[config.mk]
export PLATFORM = ihp-sg13g2
export DESIGN_NAME = ddr_rd_engine
export DESIGN_NICKNAME = d
export VERILOG_FILES = /design/src/rtl/ddr_rd_engine.sv
export SDC_FILE = /design/constraint.sdc
export NUM_CORES = 1
export LEC_CHECK = 0
export ABC_AREA = 0
export BUFFER_PORTS_ARGS = -buffer_cell sg13g2_buf_4
export CAP_MARGIN = 10
export CORE_UTILIZATION = 52
export CTS_CLUSTER_SIZE = 7
export DETAILED_ROUTE_END_ITERATION = 8
export GPL_ROUTABILITY_DRIVEN = 0
export MAX_ROUTING_LAYER = Metal4
export PLACE_DENSITY = 0.89
export SYNTH_ARGS = -nofsm -noshare
export SYNTH_HDL_FRONTEND = slang
export SYNTH_SLANG_ARGS = --single-unit
[constraint.sdc]
create_clock -name clk -period 1.96 [get_ports clk]
set_input_delay 0.294 -clock clk [delete_from_list [all_inputs] [get_ports clk]]
set_output_delay 0.294 -clock clk [all_outputs]
set_load 0.01 [all_outputs]
[src/rtl/ddr_rd_engine.sv]
// ddr_rd_engine: issues a run of 64-byte AXI4 INCR read bursts (8 beats x 8 bytes)
// starting at a 64-byte aligned base, keeping at most MAX_OUTSTANDING bursts in
// flight, and accumulates beat count, sticky error flag and an optional checksum.
// Optional feature: define DDR_RD_XSUM_EN to build the XOR checksum register;
// without it rd_xsum is tied to zero.
module ddr_rd_engine #(
   parameter int unsigned MAX_OUTSTANDING = 4
) (
   input  logic        clk,
   input  logic        rstn,
   input  logic        RSTART_REG,
   input  logic [31:0] RADDR_REG,
   input  logic [31:0] RNBURST_REG,
   output logic        RIDLE_REG,
   output logic [31:0] m_axi_araddr,
   output logic [7:0]  m_axi_arlen,
   output logic [2:0]  m_axi_arsize,
   output logic [1:0]  m_axi_arburst,
   output logic        m_axi_arvalid,
   input  logic        m_axi_arready,
   input  logic [63:0] m_axi_rdata,
   input  logic [1:0]  m_axi_rresp,
   input  logic        m_axi_rlast,
   input  logic        m_axi_rvalid,
   output logic        m_axi_rready,
   output logic [31:0] rd_beats,
   output logic        rd_err,
   output logic [63:0] rd_xsum
);

   typedef enum logic [1:0] {S_IDLE, S_RUN, S_DRAIN} state_t;

   localparam logic [3:0] MAX_OUT = 4'(MAX_OUTSTANDING);

   state_t      state_q;
   logic [31:0] araddr_q;
   logic [15:0] nburst_q;
   logic [15:0] issued_q, issued_d;
   logic [3:0]  outst_q, outst_d;
   logic        arvalid_q;
   logic        rready_q;
   logic        ridle_q;
   logic [31:0] beats_q;
   logic        err_q;

   logic ar_hs, r_hs, rlast_hs, start_acc;

   assign ar_hs     = arvalid_q & m_axi_arready;
   assign r_hs      = m_axi_rvalid & rready_q;
   assign rlast_hs  = r_hs & m_axi_rlast;
   assign start_acc = (state_q == S_IDLE) & RSTART_REG & (|RNBURST_REG[15:0]);

   // Next values of the issue and in-flight counters from this cycle's handshakes.
   always_comb begin
      issued_d = issued_q + 16'(ar_hs);
      outst_d  = outst_q;
      case ({ar_hs, rlast_hs})
         2'b10:   outst_d = outst_q + 4'd1;
         2'b01:   outst_d = outst_q - 4'd1;
         default: outst_d = outst_q;
      endcase
   end

   // Job sequencer: state, AR channel, R acceptance and status registers.
   // NOTE: reset is synchronous here, so rstn is tested inside the clocked block
   // rather than listed in the sensitivity list.
   always_ff @(posedge clk) begin
      if (!rstn) begin
         state_q   <= S_IDLE;
         araddr_q  <= '0;
         nburst_q  <= '0;
         issued_q  <= '0;
         outst_q   <= '0;
         arvalid_q <= 1'b0;
         rready_q  <= 1'b0;
         ridle_q   <= 1'b1;
         beats_q   <= '0;
         err_q     <= 1'b0;
      end else begin
         // Status accumulates on every accepted beat; a start below overrides it.
         if (r_hs) begin
            beats_q <= beats_q + 32'd1;
            if (|m_axi_rresp) err_q <= 1'b1;
         end
         case (state_q)
            S_IDLE: begin
               if (start_acc) begin
                  state_q   <= S_RUN;
                  araddr_q  <= {RADDR_REG[31:6], 6'b0};
                  nburst_q  <= RNBURST_REG[15:0];
                  issued_q  <= '0;
                  outst_q   <= '0;
                  arvalid_q <= 1'b1;
                  rready_q  <= 1'b1;
                  ridle_q   <= 1'b0;
                  beats_q   <= '0;
                  err_q     <= 1'b0;
               end
            end
            S_RUN: begin
               issued_q <= issued_d;
               outst_q  <= outst_d;
               if (ar_hs) araddr_q <= araddr_q + 32'd64;
               // A pending request is held until accepted; otherwise re-evaluate
               // against the post-handshake counters.
               if (!arvalid_q || ar_hs)
                  arvalid_q <= (issued_d < nburst_q) && (outst_d < MAX_OUT);
               if (ar_hs && (issued_d == nburst_q)) state_q <= S_DRAIN;
            end
            S_DRAIN: begin
               outst_q <= outst_d;
               if (rlast_hs && (outst_q == 4'd1)) begin
                  state_q  <= S_IDLE;
                  rready_q <= 1'b0;
                  ridle_q  <= 1'b1;
               end
            end
            default: state_q <= S_IDLE;
         endcase
      end
   end

`ifdef DDR_RD_XSUM_EN
   logic [63:0] xsum_q;

   // XOR checksum of accepted data beats, cleared on an accepted start.
   always_ff @(posedge clk) begin
      if (!rstn)          xsum_q <= '0;
      else if (start_acc) xsum_q <= '0;
      else if (r_hs)      xsum_q <= xsum_q ^ m_axi_rdata;
   end

   assign rd_xsum = xsum_q;

   logic unused_bits;
   assign unused_bits = ^{RADDR_REG[5:0], RNBURST_REG[31:16]};
`else
   assign rd_xsum = '0;

   logic unused_bits;
   assign unused_bits = ^{RADDR_REG[5:0], RNBURST_REG[31:16], m_axi_rdata};
`endif

   assign RIDLE_REG     = ridle_q;
   assign m_axi_araddr  = araddr_q;
   assign m_axi_arlen   = 8'd7;
   assign m_axi_arsize  = 3'd3;
   assign m_axi_arburst = 2'd1;
   assign m_axi_arvalid = arvalid_q;
   assign m_axi_rready  = rready_q;
   assign rd_beats      = beats_q;
   assign rd_err        = err_q;

endmodule

==> tab_implementation.tex <==
\begin{tabular}{lr}
\hline
Metric & Value \\
\hline
\multicolumn{2}{l}{\textbf{Clock tree}} \\
\quad Number of sinks handled by clock tree synthesis & 100 \\
\quad Cell chosen for the clock root & buf\_8 \\
\quad CTS tree & done \\
\quad Worst-Skew Late Latency & 0.30 ns \\
\quad Post-CTS clock slew at the launch and capture registers of the worst setup and hold paths & 0.03 ns \\
\quad Count of H-tree levels built during CTS & 4 \\
\quad Clock buffer depth & 2 \\
\quad Number of clock buffers inserted by TritonCTS & 17 \\
\quad Hold buffers post-CTS & 0 \\
\multicolumn{2}{l}{\textbf{Job}} \\
\quad Number of maximum-capacitance constraint violations & 0 \\
\multicolumn{2}{l}{\textbf{Setup path}} \\
\quad Stage delay of the slowest cell on the critical path & 0.24 ns \\
\quad Number of cells on the worst reg-to-reg path & 10 \\
\quad Worst r2r src & issued\_q[5]\$\_SDFFE\_PN0P\_ \\
\quad Type of destination of the critical path & flip-flop \\
\quad Cell at the slowest stage of the critical path & dfrbpq\_1 \\
\quad Origin of the worst setup path & issued\_q[5]\$\_SDFFE\_PN0P\_ \\
\quad Arrival time of the worst setup path & 2.02 ns \\
\quad Critical path required time & 2.14 ns \\
\quad Cell with the most instances on the worst path & nor3\_2 \\
\quad Slack of the worst reg-to-reg path & 0.12 ns \\
\quad Critical Path, Cell by Cell & nand4\_1 > buf\_4 > buf\_1 > nor3\_2 > mux2\_1 > nor4\_1 > nand2\_1 > or3\_1 > nor3\_2 > a21o\_1 \\
\quad Highest fanout seen on the critical path & 8 \\
\quad Crit path launch type & flip-flop \\
\quad Critical path class & flip-flop to flip-flop \\
\quad R2R Path End & state\_q[1]\$\_SDFFE\_PN0P\_ \\
\quad Capturing instance or port of the critical path & state\_q[1]\$\_SDFFE\_PN0P\_ \\
\multicolumn{2}{l}{\textbf{Drt}} \\
\quad Post-DR vias/cell & 5.496 \\
\quad Detailed-route wire length & 25840 µm \\
\quad Metal4 wire len & 1325 µm \\
\quad Vias & 6144 \\
\quad Wire length on Metal3 & 10490 µm \\
\quad Starting DRC count in detailed routing & 381 \\
\quad Sum of routed wire segments on Metal2 & 14020 µm \\
\quad DRC Markers & 0 \\
\quad DR pass1 iterations & 5 \\
\quad Routed wirelength normalized by instance count & 23.11 µm \\
\quad Post-detailed-route count of antenna-violating nets & 0 \\
\multicolumn{2}{l}{\textbf{Timing}} \\
\quad Setup TNS & 0 ns \\
\quad Hold Fails Final Rpt & 0 \\
\quad Highest Clock Rate & 544.8 MHz \\
\quad Pins over their fanout limit & 1 \\
\quad Clock Skew & 0.006478 ns \\
\quad Unrepaired setup endpoints after global routing & no \\
\quad Slew at the pin with the worst max-slew slack & 0.2616 ns \\
\quad Minimum clock period & 1.836 ns \\
\quad Slew headroom & 89.57\% \\
\quad Final Max Tran Viols & 0 \\
\quad Worst Hold Margin & 0.1567 ns \\
\quad Count of endpoints failing setup in the final report & 0 \\
\quad Final Cycle Share & 93.65\% \\
\multicolumn{2}{l}{\textbf{Global route}} \\
\quad Total Routing Usage GR & 13.48\% \\
\quad First-pass GRT wire length & 40410 µm \\
\quad Initial antenna violation count & 0 \\
\quad Maximum number of pins on one net before global-route repair & 17 \\
\quad Number of global-route vias before repair & 6128 \\
\quad Residual overflow from global routing & 0 \\
\multicolumn{2}{l}{\textbf{Logic synthesis}} \\
\quad FF+latch count, synth & 100 \\
\quad Leading cell types by count after synthesis & buf\_1 (130), nor2\_1 (114), dfrbpq\_1 (100) \\
\quad Distinct cell type count after synthesis & 35 \\
\quad Number of standard cells after synthesis & 856 \\
\quad Mapped Avg Cell Area & 14.15 µm² \\
\quad Most instantiated library cell after synthesis & buf\_1 \\
\quad Area share of the leading cell type in the synthesized netlist & 40.46\% \\
\quad Sequential cell area fraction in the yosys report & 40.46\% \\
\quad Summed instance area of the synthesized netlist & 12110 µm² \\
\quad Largest area contributor in the netlist & dfrbpq\_1 \\
\quad Flip-flop cell with the highest count after synthesis & dfrbpq\_1 \\
\quad Area contributors post-synth & dfrbpq\_1 (40\%), buf\_1 (7.8\%), nor2\_1 (6.8\%) \\
\quad Synth Warn \# & 1 \\
\multicolumn{2}{l}{\textbf{Run status}} \\
\quad Outcome & complete, but fails checks \\
\quad Violations in the final reports & fanout limit \\
\multicolumn{2}{l}{\textbf{Placed design}} \\
\quad Post-placement cell count & 1088 \\
\quad Final HPWL DP & 20720 µm \\
\quad Post-place instance area & 14560 µm² \\
\quad Count of port buffers added during placement & 111 \\
\multicolumn{2}{l}{\textbf{Power and ir drop}} \\
\quad Internal power & 4.308 mW \\
\quad Share of total power in sequential cells & 55.1\% \\
\quad Leakage power summed over all cells & 576.9 nW \\
\quad Clock network fraction of total power & 35.4\% \\
\quad Comb pwr share & 9.5\% \\
\quad Power spent charging and discharging nets & 955.5 µW \\
\quad IR drop worst, VDD & 15.92 mV \\
\quad PwrDens & 340.9 nW/µm² \\
\quad Sw frac & 18.15\% \\
\multicolumn{2}{l}{\textbf{Floorplan}} \\
\quad I/O pins & 281 \\
\quad Chip width & 187.6 µm \\
\quad Number of cell rows & 40 \\
\quad Well Taps & 0 \\
\quad Core Footprint & 23010 µm² \\
\quad Initial core utilization & 52.63\% \\
\quad Die Y-Extent & 187.6 µm \\
\quad DIE AREA & 35190 µm² \\
\multicolumn{2}{l}{\textbf{Final layout}} \\
\quad Area taken by multi-input logic gates & 5942 µm² \\
\quad Area overhead of the layout relative to synthesis & 27.51\% \\
\quad Post-route insts no fill & 1118 \\
\quad Filler cell count in the final layout & 1086 \\
\quad Proportion of layout cells with a drive suffix above 1 & 13.60\% \\
\quad Area of all placed cells without fillers & 15440 µm² \\
\quad Reg area & 4899 µm² \\
\quad Final net count & 1244 \\
\quad Diode count & 0 \\
\multicolumn{2}{l}{\textbf{Min path}} \\
\quad Worst hold path type & primary input to flip-flop \\
\hline
\end{tabular}
## sequential cells by signal (all words and copies together), names as in the netlist
name           flops
RIDLE_REG          1
issued_q          16
m_axi_araddr      26
m_axi_arvalid      1
m_axi_rready       1
nburst_q          16
outst_q            4
rd_beats          32
rd_err             1
state_q            2
## logic make-up (layout without fill, tap and decap cells)
logic type	Yosys count	in the layout	synth area share (%)
AO/OA/AOI/OAI	170	170	14.03
XOR/XNOR	48	48	5.754
buffers and inverters	174	255	10.86
flip-flops	100	100	40.46
multiplexers	25	25	3.746
other	2	183	0.1199
AND/OR/NAND/NOR	337	337	25.03
## metrics by stage
step | power (mW) | worst slack [ns] | util [%]
after CTS | 5.285 | 0.09376 | 66.81
after floorplan | 3.233 | 0.1400 | -
after global routing | 5.430 | 0.01800 | 67.11
final | 5.264 | 0.1244 | 67.11
after detailed placement | 3.409 | -0.01022 | 63.27
after global placement | 3.393 | 0.05626 | 63.27
## layout by cell type (no fill, tap or decap), types with 3 or more instances in the layout
cell type,netlist,final
nor2_1,114,114
and2_1,36,36
a21oi_1,39,39
nor3_2,3,4
nor4_1,15,10
tiehi,1,106
nand3b_1,6,6
or3_1,3,3
nand2_1,39,39
inv_1,24,36
dfrbpq_1,100,100
and4_1,11,11
nor3_1,21,20
or2_1,5,5
xor2_1,24,24
xnor2_1,24,24
nand3_1,26,26
a221oi_1,10,10
nor4_2,3,8
nand2b_1,9,9
buf_16,0,16
a22oi_1,33,33
o21ai_1,76,76
mux2_1,25,25
buf_4,3,115
buf_2,14,5
a21o_1,12,12
and3_1,6,6
nor2b_1,16,16
buf_1,130,81
tielo,1,77
nand4_1,21,21
## metal layers
metal   up-vias  GRT usage (%)  part of all wire [%]
Metal1     3263              -                     -
Metal2     2654          25.90                    54
Metal3      227          14.00                    41
Metal4        0         0.4034                   5.1
Metal5        -              -                     0
## worst min-delay path by stage
stage | to | cells after the start | slack [ns] | from
2_1_floorplan | rd_err$_SDFF_PN0_ | 2 | 0.29 | rd_err$_SDFF_PN0_
3_3_place_gp | m_axi_araddr[26]$_SDFFE_PN0P_ | 2 | 0.30 | m_axi_araddr[26]$_SDFFE_PN0P_
3_5_place_dp | m_axi_araddr[26]$_SDFFE_PN0P_ | 2 | 0.30 | m_axi_araddr[26]$_SDFFE_PN0P_
4_1_cts | RIDLE_REG$_SDFFE_PN1P_ | 2 | 0.13 | rstn
5_1_grt | RIDLE_REG$_SDFFE_PN1P_ | 2 | 0.13 | rstn
6_report | RIDLE_REG$_SDFFE_PN1P_ | 2 | 0.16 | rstn
## worst max-delay path, delay by kind of cell, from the launching register on
family                 cells  cell delay [ns]
AOI/OAI and AO/OA          1             0.13
DFF                        1             0.24
muxes                      1             0.20
and+or+nand+nor            6             0.91
buffers and inverters      2             0.25
## timing repair
action | CTS | global route
setup endpoints to repair | 0 | 2
gates resized for setup | 0 | 7
setup buffers | 0 | 1
## final cells by class
| class | count | area share, % |
|---|---|---|
| sequential | 100 | 31.73 |
| clock inverter | 12 | 0.4230 |
| timing repair buffer | 202 | 15.06 |
| clock buffer | 17 | 4.853 |
| inverter | 24 | 0.8461 |
| multi-input combinational | 580 | 38.48 |
| tie | 183 | 8.602 |
## power groups by stage
stage	clock network, mW	registers (mW)	logic, mW
global route	1.97	2.91	0.553
finish	1.87	2.90	0.498
detailed placement	0	2.93	0.484
global placement	0	2.92	0.471
floorplan	0	2.91	0.320
CTS	1.90	2.90	0.487
No activity file was read; power rests on OpenSTA's default activity.
